## config.mk

```make
export PLATFORM = asap7
export DESIGN_NAME = usr_cmd_sequencer_flat
export DESIGN_NICKNAME = d
export VERILOG_FILES = /design/src/rtl/usr_cmd_sequencer_if.sv /design/src/rtl/usr_cmd_sequencer.sv /design/src/flat_wrapper.sv
export SDC_FILE = /design/constraint.sdc
export NUM_CORES = 1
export LEC_CHECK = 0
export ABC_AREA = 1
export BUFFER_PORTS_ARGS = -buffer_cell BUFx3_ASAP7_75t_R
export CAP_MARGIN = 20
export CORE_AREA = 1 1 7.6 7.8
export CORNER = BC
export CTS_BUF_LIST = BUFx8_ASAP7_75t_R
export CTS_CLUSTER_SIZE = 24
export DETAILED_ROUTE_END_ITERATION = 7
export DIE_AREA = 0 0 8.6 8.8
export PLACE_DENSITY = 0.68
export SYNTH_ARGS = -nofsm -noshare
export SYNTH_HDL_FRONTEND = slang
export SYNTH_SLANG_ARGS = --single-unit
export TNS_END_PERCENT = 10
```

## constraint.sdc

```tcl
# times in ps, capacitances in fF
create_clock -name clk -period 190 [get_ports clk]
set_input_delay 0 -clock clk [delete_from_list [all_inputs] [get_ports clk]]
set_output_delay 0 -clock clk [all_outputs]
set_load 5 [all_outputs]
```

## src/rtl/usr_cmd_sequencer_if.sv

```systemverilog
// Command-side and shift-register-side signal bundle for usr_cmd_sequencer.
// Handshake: a command transfers on a rising edge where cmd_valid and cmd_ready are both high;
// the master holds cmd_valid and all cmd_* fields stable until that edge, and cmd_valid never depends on cmd_ready.
interface usr_cmd_sequencer_if #(
   parameter int WIDTH = 4,
   parameter int CNT_W = 3
);
   logic             cmd_valid;
   logic             cmd_ready;
   logic [1:0]       cmd_op;
   logic [WIDTH-1:0] cmd_data;
   logic [CNT_W-1:0] cmd_count;
   logic             cmd_fill;
   logic [1:0]       mode;
   logic [WIDTH-1:0] data_in;
   logic             serial_in_left;
   logic             serial_in_right;
   logic [WIDTH-1:0] usr_q;
   logic [WIDTH-1:0] result;
   logic             done;

   modport slave (
      input  cmd_valid, cmd_op, cmd_data, cmd_count, cmd_fill, usr_q,
      output cmd_ready, mode, data_in, serial_in_left, serial_in_right, result, done
   );

   modport master (
      output cmd_valid, cmd_op, cmd_data, cmd_count, cmd_fill, usr_q,
      input  cmd_ready, mode, data_in, serial_in_left, serial_in_right, result, done
   );
endinterface

```

## src/rtl/usr_cmd_sequencer.sv

```systemverilog
// Turns load / shift-N commands into cycle-by-cycle mode, data and serial drive for a universal
// shift register, then captures its output and pulses done.
module usr_cmd_sequencer #(
   parameter int WIDTH = 4,
   parameter int CNT_W = 3
) (
   input  logic                 clk,
   input  logic                 reset,
   usr_cmd_sequencer_if.slave   bus,
   output logic [1:0]           state_dbg
);

   typedef enum logic [1:0] {
      IDLE   = 2'd0,
      LOAD   = 2'd1,
      SHIFT  = 2'd2,
      SETTLE = 2'd3
   } state_t;

   localparam logic [1:0] OP_LOAD  = 2'b00;
   localparam logic [1:0] OP_SHL   = 2'b10;
   localparam logic [1:0] OP_LDSHR = 2'b11;

   state_t           state;
   state_t           state_nxt;
   logic             armed;
   logic [1:0]       op_q;
   logic [WIDTH-1:0] data_q;
   logic [CNT_W-1:0] count_q;
   logic             fill_q;
   logic [CNT_W-1:0] remaining;
   logic [WIDTH-1:0] result_q;
   logic             done_q;
   logic             accept;
   logic             load_rem;

   // armed keeps cmd_ready low until the first edge after reset is released
   assign bus.cmd_ready = armed && (state == IDLE);
   assign accept        = bus.cmd_valid && bus.cmd_ready;
   assign load_rem      = (state_nxt == SHIFT) && (state != SHIFT);
   assign bus.result    = result_q;
   assign bus.done      = done_q;
   assign state_dbg     = state;

   always_ff @(posedge clk or posedge reset) begin
      if (reset) begin
         state     <= IDLE;
         armed     <= 1'b0;
         op_q      <= 2'b00;
         data_q    <= '0;
         count_q   <= '0;
         fill_q    <= 1'b0;
         remaining <= '0;
         result_q  <= '0;
         done_q    <= 1'b0;
      end else begin
         state  <= state_nxt;
         armed  <= 1'b1;
         done_q <= (state == SETTLE);
         if (state == SETTLE) begin
            result_q <= bus.usr_q;
         end
         if (accept) begin
            op_q    <= bus.cmd_op;
            data_q  <= bus.cmd_data;
            count_q <= bus.cmd_count;
            fill_q  <= bus.cmd_fill;
         end
         // On entry from IDLE the latched count is not yet visible, so take it from the bus
         if (load_rem) begin
            remaining <= (state == IDLE) ? bus.cmd_count : count_q;
         end else if (state == SHIFT) begin
            remaining <= remaining - CNT_W'(1);
         end
      end
   end

   always_comb begin
      state_nxt           = state;
      bus.mode            = 2'b00;
      bus.data_in         = '0;
      bus.serial_in_left  = 1'b0;
      bus.serial_in_right = 1'b0;
      case (state)
         IDLE: begin
            if (accept) begin
               if (bus.cmd_op == OP_LOAD || bus.cmd_op == OP_LDSHR) begin
                  state_nxt = LOAD;
               end else if (bus.cmd_count != '0) begin
                  state_nxt = SHIFT;
               end else begin
                  state_nxt = SETTLE;
               end
            end
         end
         LOAD: begin
            bus.mode    = 2'b11;
            bus.data_in = data_q;
            state_nxt   = (op_q == OP_LDSHR && count_q != '0) ? SHIFT : SETTLE;
         end
         SHIFT: begin
            if (op_q == OP_SHL) begin
               bus.mode           = 2'b10;
               bus.serial_in_left = fill_q;
            end else begin
               bus.mode            = 2'b01;
               bus.serial_in_right = fill_q;
            end
            if (remaining == CNT_W'(1)) begin
               state_nxt = SETTLE;
            end
         end
         SETTLE: begin
            state_nxt = IDLE;
         end
         default: begin
            state_nxt = IDLE;
         end
      endcase
   end

endmodule

```

## src/flat_wrapper.sv

```systemverilog
// flat-port wrapper written by rule: the top's interface ports become plain ports
module usr_cmd_sequencer_flat 
#(
   parameter int WIDTH = 4,
   parameter int CNT_W = 3
)
  (clk, reset, state_dbg, bus_cmd_valid, bus_cmd_op, bus_cmd_data, bus_cmd_count, bus_cmd_fill, bus_usr_q, bus_cmd_ready, bus_mode, bus_data_in, bus_serial_in_left, bus_serial_in_right, bus_result, bus_done);
  usr_cmd_sequencer_if #(.WIDTH(WIDTH), .CNT_W(CNT_W)) bus_i ();
  input  logic clk;
  input  logic reset;
  output logic [1:0] state_dbg;
  input wire logic [$bits(bus_i.cmd_valid)-1:0] bus_cmd_valid;
  input wire logic [$bits(bus_i.cmd_op)-1:0] bus_cmd_op;
  input wire logic [$bits(bus_i.cmd_data)-1:0] bus_cmd_data;
  input wire logic [$bits(bus_i.cmd_count)-1:0] bus_cmd_count;
  input wire logic [$bits(bus_i.cmd_fill)-1:0] bus_cmd_fill;
  input wire logic [$bits(bus_i.usr_q)-1:0] bus_usr_q;
  output wire logic [$bits(bus_i.cmd_ready)-1:0] bus_cmd_ready;
  output wire logic [$bits(bus_i.mode)-1:0] bus_mode;
  output wire logic [$bits(bus_i.data_in)-1:0] bus_data_in;
  output wire logic [$bits(bus_i.serial_in_left)-1:0] bus_serial_in_left;
  output wire logic [$bits(bus_i.serial_in_right)-1:0] bus_serial_in_right;
  output wire logic [$bits(bus_i.result)-1:0] bus_result;
  output wire logic [$bits(bus_i.done)-1:0] bus_done;
  assign bus_i.cmd_valid = bus_cmd_valid;
  assign bus_i.cmd_op = bus_cmd_op;
  assign bus_i.cmd_data = bus_cmd_data;
  assign bus_i.cmd_count = bus_cmd_count;
  assign bus_i.cmd_fill = bus_cmd_fill;
  assign bus_i.usr_q = bus_usr_q;
  assign bus_cmd_ready = bus_i.cmd_ready;
  assign bus_mode = bus_i.mode;
  assign bus_data_in = bus_i.data_in;
  assign bus_serial_in_left = bus_i.serial_in_left;
  assign bus_serial_in_right = bus_i.serial_in_right;
  assign bus_result = bus_i.result;
  assign bus_done = bus_i.done;
  usr_cmd_sequencer #(.WIDTH(WIDTH), .CNT_W(CNT_W)) u_core (.clk(clk), .reset(reset), .bus(bus_i), .state_dbg(state_dbg));
endmodule
```

# [Word level (Yosys, flattened, before mapping)]
# Cells that the tools add are included.
[word_totals] ff_bits=21 in_bits=17 out_inout_bits=16 wordCells=45
[op_classes] n_addsub=1 eq_ne=9 mux=16 reduce_logical=10
[op_table] cell="equality test 2 bit, second input constant" n=6
[op_table] cell="2-to-1 mux 3 bit" n=3
[op_table] cell="2-to-1 mux 2 bit" n=4
[op_table] cell="one-hot mux 2 bit (4 select lines)" n=1
[op_table] cell="2-to-1 mux 1 bit" n=6
[op_table] cell="nonzero test 3 bit" n=2
[op_table] cell="logical AND 1 bit" n=4
[op_table] cell="logical NOT 2 bit" n=2
[op_table] cell="2-to-1 mux 4 bit" n=1
[op_table] cell="one-hot mux 2 bit (2 select lines)" n=1
[op_table] cell="equality test 3 x 1 -> 1 bit, second input constant" n=1
[op_table] cell="subtractor 3 x 1 -> 3 bit, second input constant" n=1
[op_table] cell="equality test 2 x 1 -> 1 bit, second input constant" n=1
[op_table] cell="!= test 2 bit, second input constant" n=1
[op_table] cell="nonzero test 2 bit" n=1
[op_table] cell="logical OR 1 bit" n=1

# [Longest topological paths before layout]
# Gate-level depths: netlist of the first run.
[depth] ltp_word=8 ltp_mapped=10 depth_no_buf=9

# [Worst setup path before layout of the first run]
# OpenSTA, ideal clock, no wires.
[synth_timing] path_kind="register to register" start="register u_core.state[0], in the netlist u_core.state_dbg[0]" end="register u_core.remaining[1]" setup_time_ps=15.1 arrival_time_ps=162.6 required_time_ps=174.9 path_slack_ps=12.3 path_stages_with_launch=9 path_buffers=1 period_less_slack_ps=177.7 path_cell_list="DFFASRHQNx1 BUFx6f NAND2x2 NOR3x2 NAND2x1 AOI21x1 NAND2x2 NOR2x1 OAI21x1"
[synth_via] elab_chain_len=8 elab_cells_between_ends=15 cone_classes="5 x eq/ne; 5 x mux; 5 x reduce/logical"
[synth_rtl] element="from (decl)" line="usr_cmd_sequencer.sv:24" source="state_t state;"
[synth_rtl] element="from (signal assigned)" line="usr_cmd_sequencer.sv:57" source="state <= state_nxt;"
[synth_rtl] element="logical NOT 2 bit" line="usr_cmd_sequencer.sv:38, usr_cmd_sequencer.sv:71, usr_cmd_sequencer.sv:84"
[synth_rtl] element="logical AND 1 bit" line="usr_cmd_sequencer.sv:38" source="assign bus.cmd_ready = armed && (state == IDLE);"
[synth_rtl] element="logical AND 1 bit" line="usr_cmd_sequencer.sv:39" source="assign accept = bus.cmd_valid && bus.cmd_ready;"
[synth_rtl] element="2-to-1 mux 2 bit" line="usr_cmd_sequencer.sv:86" source="if (accept) begin"
[synth_rtl] element="one-hot mux 2 bit (4 select lines)" line="usr_cmd_sequencer.sv:84" source="case (state)"
[synth_rtl] element="equality test 2 bit" line="usr_cmd_sequencer.sv:40" source="assign load_rem = (state_nxt == SHIFT) && (state != SHIFT);"
[synth_rtl] element="logical AND 1 bit" line="usr_cmd_sequencer.sv:40"
[synth_rtl] element="2-to-1 mux 3 bit or nonzero test 2 bit (tied branches)"
[synth_rtl] element="to (signal assigned)" line="usr_cmd_sequencer.sv:71" source="remaining <= (state == IDLE) ? bus.cmd_count : count_q;"
[synth_rtl] element="to (signal assigned)" line="usr_cmd_sequencer.sv:73" source="remaining <= remaining - CNT_W'(1);"
[synth_rtl] element="to (decl)" line="usr_cmd_sequencer.sv:31" source="logic [CNT_W-1:0] remaining;"
# Several ways; a longest one is shown, not always the timed one.
# A chain may end at the register's enable or synchronous reset.

# [Worst setup path after layout of the first run]
[layout_timing] start="register u_core.state[1], in the netlist u_core.state_dbg[1]" end="register u_core.remaining[1]"
# Same word-level chain as after synthesis.

==> out/qor.csv, run 1 <==
stage,metric,value,unit
pwr,Leak,0.0146,uW
timing,fmax,5.48,GHz
timing,setup_tns,0,ps
yosys,Synth async-reset ratio,100,%
critical_path,depth of the most critical reg-to-reg path,9,
die,Die ar.,75.7,um2
hold_path,worst min path class,input pin to flop,
hold_path,hold path startpoint,bus_usr_q[1],
drt,WL M4,24,um
yosys,Yosys cell types,24,
global_route,first-pass GRT wire length,627,um
yosys,leading post-synthesis cells by cell area,"DFFASRHQNx1 (42%), NOR2x1 (12%), AO21x1 (8.8%)",
timing,Final Hold Vio Count,0,
critical_path,worst flop-to-flop path startpoint,u_core.state_dbg[1],
run,max-cap violations,0,
die,IO Count,33,
cts,Root Driver,BUFx8,
die,Die W,8.60,um
pwr,VDD IR max,6830,uV
drt,WL M3,199,um
yosys,Netlist Area Pre-Place,18.9,um2
timing,clock skew,1.18,ps
drt,WL per Instance,1.32,um
drt,First DRT Iteration DRCs,14,
layout,ratio of cells with drive above 1 in the final layout,42.3,%
global_route,GR Util All Layers,6.46,%
placed_design,GP Congestion,0.499,
timing,fin crit share,96.1,%
timing,RSZ-0062 raised after global routing,no,
hold_path,Hold Crit Depth,4,
critical_path,Reg2Reg Setup Slack,7,ps
global_route,grt ovf,0,
cts,clock transition at the registers of the reported paths,12,ps
critical_path,Worst EP required,211,ps
drt,Via density,5.23,
yosys,synth cell count leaders,"NOR2x1 (27), DFFASRHQNx1 (21), AO21x1 (19)",
yosys,most frequent cell after synthesis,NOR2x1,
cts,CTS tree,done,
global_route,largest net degree at the start of global routing,22,
cts,"Clk Latency, worst-skew pair",34,ps
global_route,vias in the first global route,1505,
drt,total number of vias,1474,
placed_design,Placement Setup Slack,1.34,ps
die,chip height,8.80,um
drt,Pre-antenna DRT Iters,4,
timing,post-route minimum period,183,ps
layout,Fillers,261,
cts,Clock Sinks,21,
layout,Layout area overhead,47.7,%
timing,final slew viol count,0,
yosys,top_reg_cell synth,DFFASRHQNx1,
yosys,"Seq/Total Area, Yosys",42.1,%
drt,routed length on M2,126,um
layout,# nets final,252,
drt,DRC Markers,0,
critical_path,crit path DAT,204,ps
cts,H-tree depth,1,
layout,antenna cell count,0,
critical_path,CP Max Fanout,5,
die,row count,24,
cts,CTS max path bufs,2,
yosys,cells after synthesis,135,
pwr,P per Cell Area,43900,nW/um2
yosys,Synth area leader,DFFASRHQNx1,
timing,Slew headroom,59.3,%
drt,antenna-violating nets left,0,
die,Initial Util,44.7,%
timing,Worst-Margin Slew,130,ps
critical_path,Reg-to-Reg End,u_core.remaining[1],
yosys,Seq cells post-synth,21,
placed_design,port bufs,32,
yosys,post-synth top area share,42.1,%
run_status,status,"complete, no violations",
hold_path,Hold Path End,u_core.bus.result[1],
yosys,syn_area_per_cell,0.140,um2
cts,CTS Buf Count,3,
critical_path,Worst setup SP type,flop,
die,Core ar.,42.3,um2
timing,number of setup violations in the final report,0,
yosys,yosys warns,1,
timing,setup ws final,7.47,ps
placed_design,HPWL after detailed placement,288,um
drt,Total Routed Length,372,um
critical_path,critical path class,flop to flop,
critical_path,crit end category,flop,
## per-stage QoR
stage / instance area, um2 / utilization, % / cells / power [uW] / hold WS [ps]
floorplan: 19.8 / - / 156 / 895 / 2.92
global placement: 24.6 / 58.2 / 243 / 1050 / 13.9
detailed placement: 24.6 / 58.2 / 243 / 1060 / 14.1
CTS: 27.4 / 64.7 / 277 / 1210 / 1.32
global route: 27.9 / 66.0 / 282 / 1270 / 1.75
finish: 27.9 / 66.0 / 282 / 1230 / 1.86
## sequential cells by signal, summed over array words and instances (netlist names)
signal,count
u_core.remaining,3
u_core.data_q,4
u_core.state_dbg,2
u_core.op_q,2
u_core.bus.result,4
u_core.fill_q,1
u_core.count_q,3
u_core.bus.done,1
u_core.armed,1
## worst max-delay path by stage
stage,from,end,slack [ps],depth (start not counted)
2_1_floorplan,u_core.state_dbg[0],u_core.remaining[1],12,8
3_3_place_gp,u_core.state_dbg[1],u_core.remaining[1],6,10
3_5_place_dp,u_core.state_dbg[1],u_core.remaining[1],1,10
4_1_cts,u_core.state_dbg[1],u_core.remaining[1],0.9,10
5_1_grt,u_core.state_dbg[1],u_core.remaining[1],0.5,9
6_report,u_core.state_dbg[1],u_core.remaining[1],7,9
## placed cells by master (no fill, tap or decap)
cell type | Yosys | layout
AND2x2 | 1 | 1
AND3x1 | 3 | 3
AO21x1 | 19 | 19
AOI21x1 | 4 | 4
AOI22x1 | 2 | 2
BUFx2 | 2 | 29
BUFx3 | 0 | 47
BUFx6f | 2 | 2
BUFx8 | 0 | 3
DFFASRHQNx1 | 21 | 21
INVx1 | 15 | 16
INVx2 | 2 | 2
INVx5 | 1 | 1
NAND2x1 | 10 | 9
NAND2x2 | 4 | 5
NAND3x1 | 2 | 2
NOR2x1 | 27 | 27
NOR2x2 | 4 | 4
NOR3x1 | 2 | 2
NOR3x2 | 1 | 1
OA21x2 | 1 | 1
OAI21x1 | 7 | 7
OR4x1 | 1 | 1
TIEHIx1 | 1 | 22
XNOR2x2 | 2 | 2
XOR2x2 | 1 | 1
## layer usage
metal | track usage (%) | part of all wire, % | vias up
M7 | 0 | 0 | -
M6 | 0 | 0 | 0
M5 | 3.10 | 5.6 | 0
M4 | 1.88 | 6.5 | 25
M3 | 14.4 | 53 | 76
M2 | 11.9 | 34 | 772
M1 | - | - | 601
## area by class of cell
class	instances	area, um2	area share (%)
sequential	21	7.96	28.5
clock buffer	3	0.525	1.88
timing repair buffer	78	6.52	23.3
tie	22	0.962	3.44
clock inverter	1	0.0437	0.156
tap	48	1.40	5.01
inverter	18	0.875	3.13
multi-input combinational	91	9.67	34.6
## where the power goes
group	switching, uW	internal (uW)	total, uW	leakage [uW]
sequential	70.7	279	349	0.00242
combinational	402	350	752	0.0117
clock	52.3	72.9	125	0.000473
total	525	701	1230	0.0146
## kinds of logic after synthesis
logic type                Yosys count  synth area share, %
DFF                                21                 42.1
AOI/OAI and AO/OA                  33                 17.6
other                               1                0.231
buffers and inverters              22                 6.93
xor gates and xnor gates            3                 2.54
and+or+nand+nor                    55                 30.6
## repair_timing
item                       in CTS  in global routing
resized for setup               0                  1
hold endpoints to repair       38                  0
hold buffers                   29                  0
setup buffers                   1                  5
pin swaps                       0                  7
setup endpoints to repair       1                  7
cloned                          0                  0
## worst max-delay path: stages (launching register included)
cell and delay (ps):
DFFASRHQNx1 47, BUFx3 19, NAND2x2 14, NOR2x2 13, NAND2x2 14, NOR2x2 11
NOR2x2 15, BUFx3 16, AOI22x1 8, OAI21x1 10
Power figures use the tool's default switching activity.
==> run 2: changes to the inputs <==
GPL_TIMING_DRIVEN = 0   (was unset)
==> run 2 against run 1 <==
  * Highest routed layer unchanged
  * Die area unchanged
  * Clock power increased by 3%
  * Clock skew increased by 0.29 ps
  * Setup slack improved by 2.4 ps
  * Critical path depth increased by 1
  * Routed wire length decreased by 1.9%
  * Cell count decreased by 3.9%
  * Sequential power increased by 5%
  * Total power decreased by 5.2%
==> out/qor.csv, run 2 (synthesis results as in run 1) <==
stage,metric,value,unit,change
run_status,status,"complete, no violations",,unchanged
pwr,P per Cell Area,43100,nW/um2,was 43900 nW/um2
die,IO Count,33,,unchanged
layout,Layout area overhead,42.5,%,was 47.7%
placed_design,placed cells,236,,was 243
cts,CTS max path bufs,2,,unchanged
drt,WL M3,192,um,was 199 um
timing,fin crit share,94.8,%,was 96.1%
hold_path,worst min path class,input pin to flop,,unchanged
timing,fmax,5.55,GHz,was 5.48 GHz
critical_path,critical path class,flop to flop,,unchanged
die,Die W,8.60,um,unchanged
critical_path,Critical Path Source,u_core.state_dbg[1],,unchanged
critical_path,crit end category,flop,,unchanged
timing,RSZ-0062 raised after global routing,no,,unchanged
placed_design,HPWL after detailed placement,270,um,was 288 um
die,row count,24,,unchanged
cts,CTS tree,done,,unchanged
timing,setup ws final,9.86,ps,was 7.47 ps
timing,clock skew,1.47,ps,was 1.18 ps
timing,setup_tns,0,ps,unchanged
die,Core ar.,42.3,um2,unchanged
timing,Worst-Margin Slew,131,ps,was 130 ps
layout,most frequent cells in the layout,"BUFx3 (34), BUFx2 (31), NOR2x1 (27)",,"was BUFx3 (47), BUFx2 (29), NOR2x1 (27)"
critical_path,Reg-to-Reg End,u_core.remaining[1],,unchanged
layout,ratio of cells with drive above 1 in the final layout,39.9,%,was 42.3%
drt,Pre-antenna DRT Iters,2,,was 4
drt,antenna-violating nets left,0,,unchanged
layout,antenna cell count,0,,unchanged
placed_design,Placement Setup Slack,2.87,ps,was 1.34 ps
critical_path,Worst EP required,212,ps,was 211 ps
cts,Root Driver,BUFx8,,unchanged
pwr,Leak,0.0137,uW,was 0.0146 uW
critical_path,CP Max Fanout,6,,was 5
placed_design,GP Congestion,0.483,,was 0.499
drt,DRC Markers,0,,unchanged
timing,number of setup violations in the final report,0,,unchanged
drt,First DRT Iteration DRCs,35,,was 14
drt,Via density,5.30,,was 5.23
timing,Final Hold Vio Count,0,,unchanged
global_route,largest net degree at the start of global routing,22,,unchanged
die,chip height,8.80,um,unchanged
timing,Slew headroom,59.1,%,was 59.3%
layout,final core occ,63.7,%,was 66.0%
drt,WL per Instance,1.35,um,was 1.32 um
layout,"most common cell after layout, fill and taps aside",BUFx3,,unchanged
critical_path,Worst setup SP type,flop,,unchanged
critical_path,Reg2Reg Setup Slack,10,ps,was 7 ps
drt,routed length on M2,126,um,unchanged
cts,clock transition at the registers of the reported paths,13,ps,was 12 ps
die,Die ar.,75.7,um2,unchanged
critical_path,crit path DAT,202,ps,was 204 ps
global_route,vias in the first global route,1435,,was 1505
global_route,GR Util All Layers,6.31,%,was 6.46%
cts,Clock Sinks,21,,unchanged
drt,Total Routed Length,365,um,was 372 um
critical_path,Setup crit end,u_core.remaining[1],,unchanged
layout,Layout Cells excl Fill,271,,was 282
layout,# nets final,241,,was 252
timing,final slew viol count,0,,unchanged
critical_path,worst flop-to-flop path startpoint,u_core.state_dbg[1],,unchanged
global_route,first-pass GRT wire length,620,um,was 627 um
critical_path,depth of the most critical reg-to-reg path,10,,was 9
drt,total number of vias,1436,,was 1474
cts,CTS Buf Count,3,,unchanged
drt,WL M4,27,um,was 24 um
cts,"Clk Latency, worst-skew pair",34,ps,about the same
global_route,grt ovf,0,,unchanged
timing,post-route minimum period,180,ps,was 183 ps
pwr,VDD IR max,8110,uV,was 6830 uV
die,Initial Util,44.7,%,unchanged
placed_design,port bufs,32,,unchanged
run,max-cap violations,0,,unchanged
cts,H-tree depth,1,,unchanged
-- run 2: cell types whose count changed in the layout (fill, tap and decap cells not counted) --
cell   change
BUFx2      +2
INVx1      -1
INVx2      +1
BUFx3     -13
-- run 2: routing by layer --
metal,global-route usage [%],part of all wire [%],vias to the layer above
M7,0,0,-
M6,0,0,0
M5,2.59,5.2,0
M4,1.88,7.4,24
M3,13.6,53,69
M2,12.5,35,764
M1,-,-,579
-- run 2: worst min path at each step --
stage | startpoint | to | slack, ps | cells after the start
final | bus_cmd_data[1] | u_core.data_q[1] | 1 | 4
after global routing | bus_usr_q[1] | u_core.bus.result[1] | 2 | 4
after CTS | bus_cmd_fill | u_core.fill_q | 1 | 4
after detailed placement | bus_usr_q[1] | u_core.bus.result[1] | 14 | 2
after global placement | bus_cmd_fill | u_core.fill_q | 14 | 2
after floorplan | bus_cmd_count[0] | u_core.count_q[0] | 3 | 1
-- run 2: through the flow --
stage	hold slack, ps	power (uW)	cell area (um2)
2_1_floorplan	2.92	895	19.8
3_3_place_gp	13.9	1010	24.0
3_5_place_dp	14.2	1020	24.0
4_1_cts	1.00	1160	26.7
5_1_grt	1.77	1210	27.0
6_report	1.11	1160	27.0
-- run 2: critical path, cell delays in order, from the launching register on --
cell         delay, ps
DFFASRHQNx1         42
BUFx6f              19
INVx5                8
NAND2x2             13
NOR2x1              11
NAND2x1              8
NAND2x1             14
NOR2x2              16
AOI21x1             17
NAND2x1             10
OAI21x1              6
-- run 2: timing repair --
item                                   4_1_cts  5_1_grt
gates resized for setup                      0        1
setup buffers                                0        2
hold buffers                                29        0
setup endpoints to repair                    0        1
endpoints found under the hold margin       38        0
-- run 2: power by group --
group | leakage [uW] | total [uW] | switching (uW) | internal [uW]
clock network | 0.000489 | 129 | 55.4 | 73.4
registers | 0.00242 | 365 | 86.7 | 279
logic | 0.0108 | 669 | 370 | 299
-- run 2: layout make-up --
| type | instances | area, um2 |
|---|---|---|
| tie cells | 22 | 0.962 |
| repair buffers | 63 | 5.09 |
| multi-input cells | 91 | 9.67 |
| clock inverters | 1 | 0.0583 |
| flip-flops and latches | 21 | 7.96 |
| well taps | 48 | 1.40 |
| plain buffers | 4 | 0.437 |
| inverters | 18 | 0.875 |
| fillers | 231 | 15.4 |
| clock buffers | 3 | 0.525 |
==> run 3: changes to the inputs <==
PLACE_DENSITY = 0.71   (was 0.68)
clock period = 150 ps   (was 190 ps; I/O delays follow)
==> run 3 against run 2 <==
  * The flow now finishes with violations (setup timing)
  * Register-to-register slack got worse by 38 ps
  * Setup slack got worse by 38 ps
  * Count of clock-buffer cells in the layout unchanged
  * Maximum frequency increased by 1.1%
  * Via count increased by 2.5%
  * First-iteration DRC count decreased by 83%
  * Core utilization increased by 4.0 points
  * Worst hold slack improved by 0.36 ps
  * Largest power group unchanged
  * Highest routed layer unchanged
==> out/qor.csv, run 3 (synthesis results as in run 1) <==
stage,metric,value,unit,change
pwr,Total Power Consumption,1570,uW,was 1160 uW
placed_design,GP Congestion,0.484,,was 0.483
run,max-cap violations,0,,unchanged
critical_path,WP buf/inv,3,,was 2
timing,Slew headroom,59.3,%,was 59.1%
timing,Worst-Margin Slew,130,ps,was 131 ps
die,Die ar.,75.7,um2,unchanged
run_status,status,finished with violations,,"was complete, no violations"
placed_design,placed cells,236,,unchanged
run_status,failing checks,setup timing,,
critical_path,crit path DAT,199,ps,was 202 ps
layout,most frequent cells in the layout,"BUFx3 (44), BUFx2 (30), NOR2x1 (27)",,"was BUFx3 (34), BUFx2 (31), NOR2x1 (27)"
critical_path,slowest cell on the critical path,DFFASRHQNx1,,unchanged
global_route,largest net degree at the start of global routing,22,,unchanged
hold_path,worst min path class,input pin to flop,,unchanged
critical_path,crit end category,flop,,unchanged
die,IO Count,33,,unchanged
layout,final core occ,67.7,%,was 63.7%
pwr,register share of total power,29.5,%,was 31.4%
cts,CTS Buf Count,3,,unchanged
pwr,VDD IR max,10000,uV,was 8110 uV
pwr,Net Sw Power,670,uW,was 512 uW
critical_path,max incr delay on CP,42,ps,about the same
pwr,Leak,0.0158,uW,was 0.0137 uW
critical_path,Critical Path Source,u_core.state_dbg[1],,unchanged
layout,ratio of cells with drive above 1 in the final layout,43.0,%,was 39.9%
critical_path,critical path class,flop to flop,,unchanged
layout,antenna cell count,0,,unchanged
die,row count,24,,unchanged
placed_design,port bufs,32,,unchanged
cts,CTS tree,done,,unchanged
timing,worst hold margin,1.46,ps,was 1.11 ps
global_route,grt ovf,0,,unchanged
pwr,Net Sw Frac,42.6,%,was 44.1%
drt,Total Routed Length,370,um,was 365 um
timing,RSZ-0062 raised after global routing,yes,,was no
cts,H-tree depth,1,,unchanged
critical_path,Worst setup SP type,flop,,unchanged
cts,"Clk Latency, worst-skew pair",34,ps,about the same
drt,antenna-violating nets left,0,,unchanged
layout,Layout area overhead,51.5,%,was 42.5%
drt,total number of vias,1472,,was 1436
timing,final slew viol count,0,,unchanged
cts,Root Driver,BUFx8,,unchanged
timing,setup_tns,-416,ps,was 0 ps
global_route,vias in the first global route,1479,,was 1435
global_route,first-pass GRT wire length,625,um,was 620 um
timing,clock skew,1.82,ps,was 1.47 ps
die,Die W,8.60,um,unchanged
drt,First DRT Iteration DRCs,6,,was 35
timing,fin crit share,119,%,was 94.8%
timing,number of setup violations in the final report,23,,was 0
placed_design,HPWL after detailed placement,262,um,was 270 um
global_route,GR Util All Layers,6.35,%,was 6.31%
die,Initial Util,44.7,%,unchanged
drt,Pre-antenna DRT Iters,3,,was 2
pwr,P per Cell Area,54800,nW/um2,was 43100 nW/um2
timing,post-route minimum period,178,ps,was 180 ps
critical_path,crit path cell chain,BUFx6f -> INVx6 -> NAND2x2 -> NOR2x1 -> NAND2x1 -> NAND2x1 -> NOR2x2 -> BUFx3 -> AOI22x1 -> OAI21x1,,was BUFx6f -> INVx5 -> NAND2x2 -> NOR2x1 -> NAND2x1 -> NAND2x1 -> NOR2x2 -> AOI21x1 -> NAND2x1 -> OAI21x1
critical_path,CP Max Fanout,6,,unchanged
pwr,combinational cell fraction of total power,60.4,%,was 57.5%
cts,clock transition at the registers of the reported paths,12,ps,was 13 ps
drt,DRC Markers,0,,unchanged
hold_path,hold path startpoint,bus_cmd_data[0],,was bus_cmd_data[1]
timing,setup ws final,-28.2,ps,was 9.86 ps
timing,Final Hold Vio Count,0,,unchanged
layout,"most common cell after layout, fill and taps aside",BUFx3,,unchanged
die,Core ar.,42.3,um2,unchanged
die,chip height,8.80,um,unchanged
pwr,clock power share,10.0,%,was 11.1%
layout,# nets final,255,,was 241
drt,Via density,5.16,,was 5.30
cts,CTS max path bufs,2,,unchanged
timing,fmax,5.61,GHz,was 5.55 GHz
critical_path,Worst EP required,171,ps,was 212 ps
critical_path,Crit path max-delay family,simple AND/OR/NAND/NOR gates,,unchanged
critical_path,worst flop-to-flop path startpoint,u_core.state_dbg[1],,unchanged
pwr,P_int,902,uW,was 651 uW
layout,Layout Cells excl Fill,285,,was 271
drt,WL per Instance,1.30,um,was 1.35 um
critical_path,cell mode on critical path,NAND2x1,,unchanged
cts,Clock Sinks,21,,unchanged
[run 3: worst register-to-register path, stage delays in order (launching register included)]
cell and delay [ps]:
DFFASRHQNx1 42, BUFx6f 17, INVx6 8, NAND2x2 16, NOR2x1 12, NAND2x1 10
NAND2x1 11, NOR2x2 16, BUFx3 17, AOI22x1 7, OAI21x1 9
[run 3: path summary, 6_finish.rpt]
path,end,slack [ps],depth (start not counted)
min in group asynchronous,u_core.bus.result[0],8,3
hold reg to reg,u_core.remaining[2],47,1
setup / recovery,u_core.remaining[1],-28,10
max in group asynchronous,u_core.op_q[0],121,3
setup reg to reg,u_core.remaining[1],-28,10
hold / removal,u_core.data_q[0],1,4
[run 3: what timing repair did]
action | CTS | global route
hold buffers | 29 | 0
endpoints found under the setup margin | 21 | 22
hold endpoints to repair | 38 | 0
pin swaps | 10 | 9
resized for setup | 9 | 3
setup buffers | 12 | 4
[run 3: through the flow]
stage / area (um2) / setup WS (ps)
after CTS: 28.2 / -25.2
final: 28.7 / -28.2
after global placement: 24.1 / -33.7
after detailed placement: 24.1 / -34.5
after global routing: 28.7 / -33.1
after floorplan: 19.9 / -25.0
[run 3: area by class of cell]
type | instances | area (um2)
clock buffers | 3 | 0.525
well taps | 48 | 1.40
clock inverters | 1 | 0.0437
fillers | 207 | 13.7
tie cells | 22 | 0.962
plain buffers | 4 | 0.627
flip-flops and latches | 21 | 7.96
multi-input cells | 91 | 9.67
repair buffers | 77 | 6.55
inverters | 18 | 0.933
[run 3: power by group through the flow]
stage | Sequential (uW) | Combinational (uW) | Clock [uW]
CTS | 463 | 920 | 160
global placement | 465 | 820 | 0
detailed placement | 468 | 827 | 0
floorplan | 457 | 681 | 0
finish | 464 | 950 | 158
global route | 471 | 986 | 164
[run 3: metal layers]
metal  up-vias  GRT usage [%]  routed length [um]
M1         607              -                   -
M2         783           11.8                 135
M3          56           13.9                 189
M4          26           1.77                  19
M5           0           3.28                  26
M6           0              0                   0
M7           -              0                   0
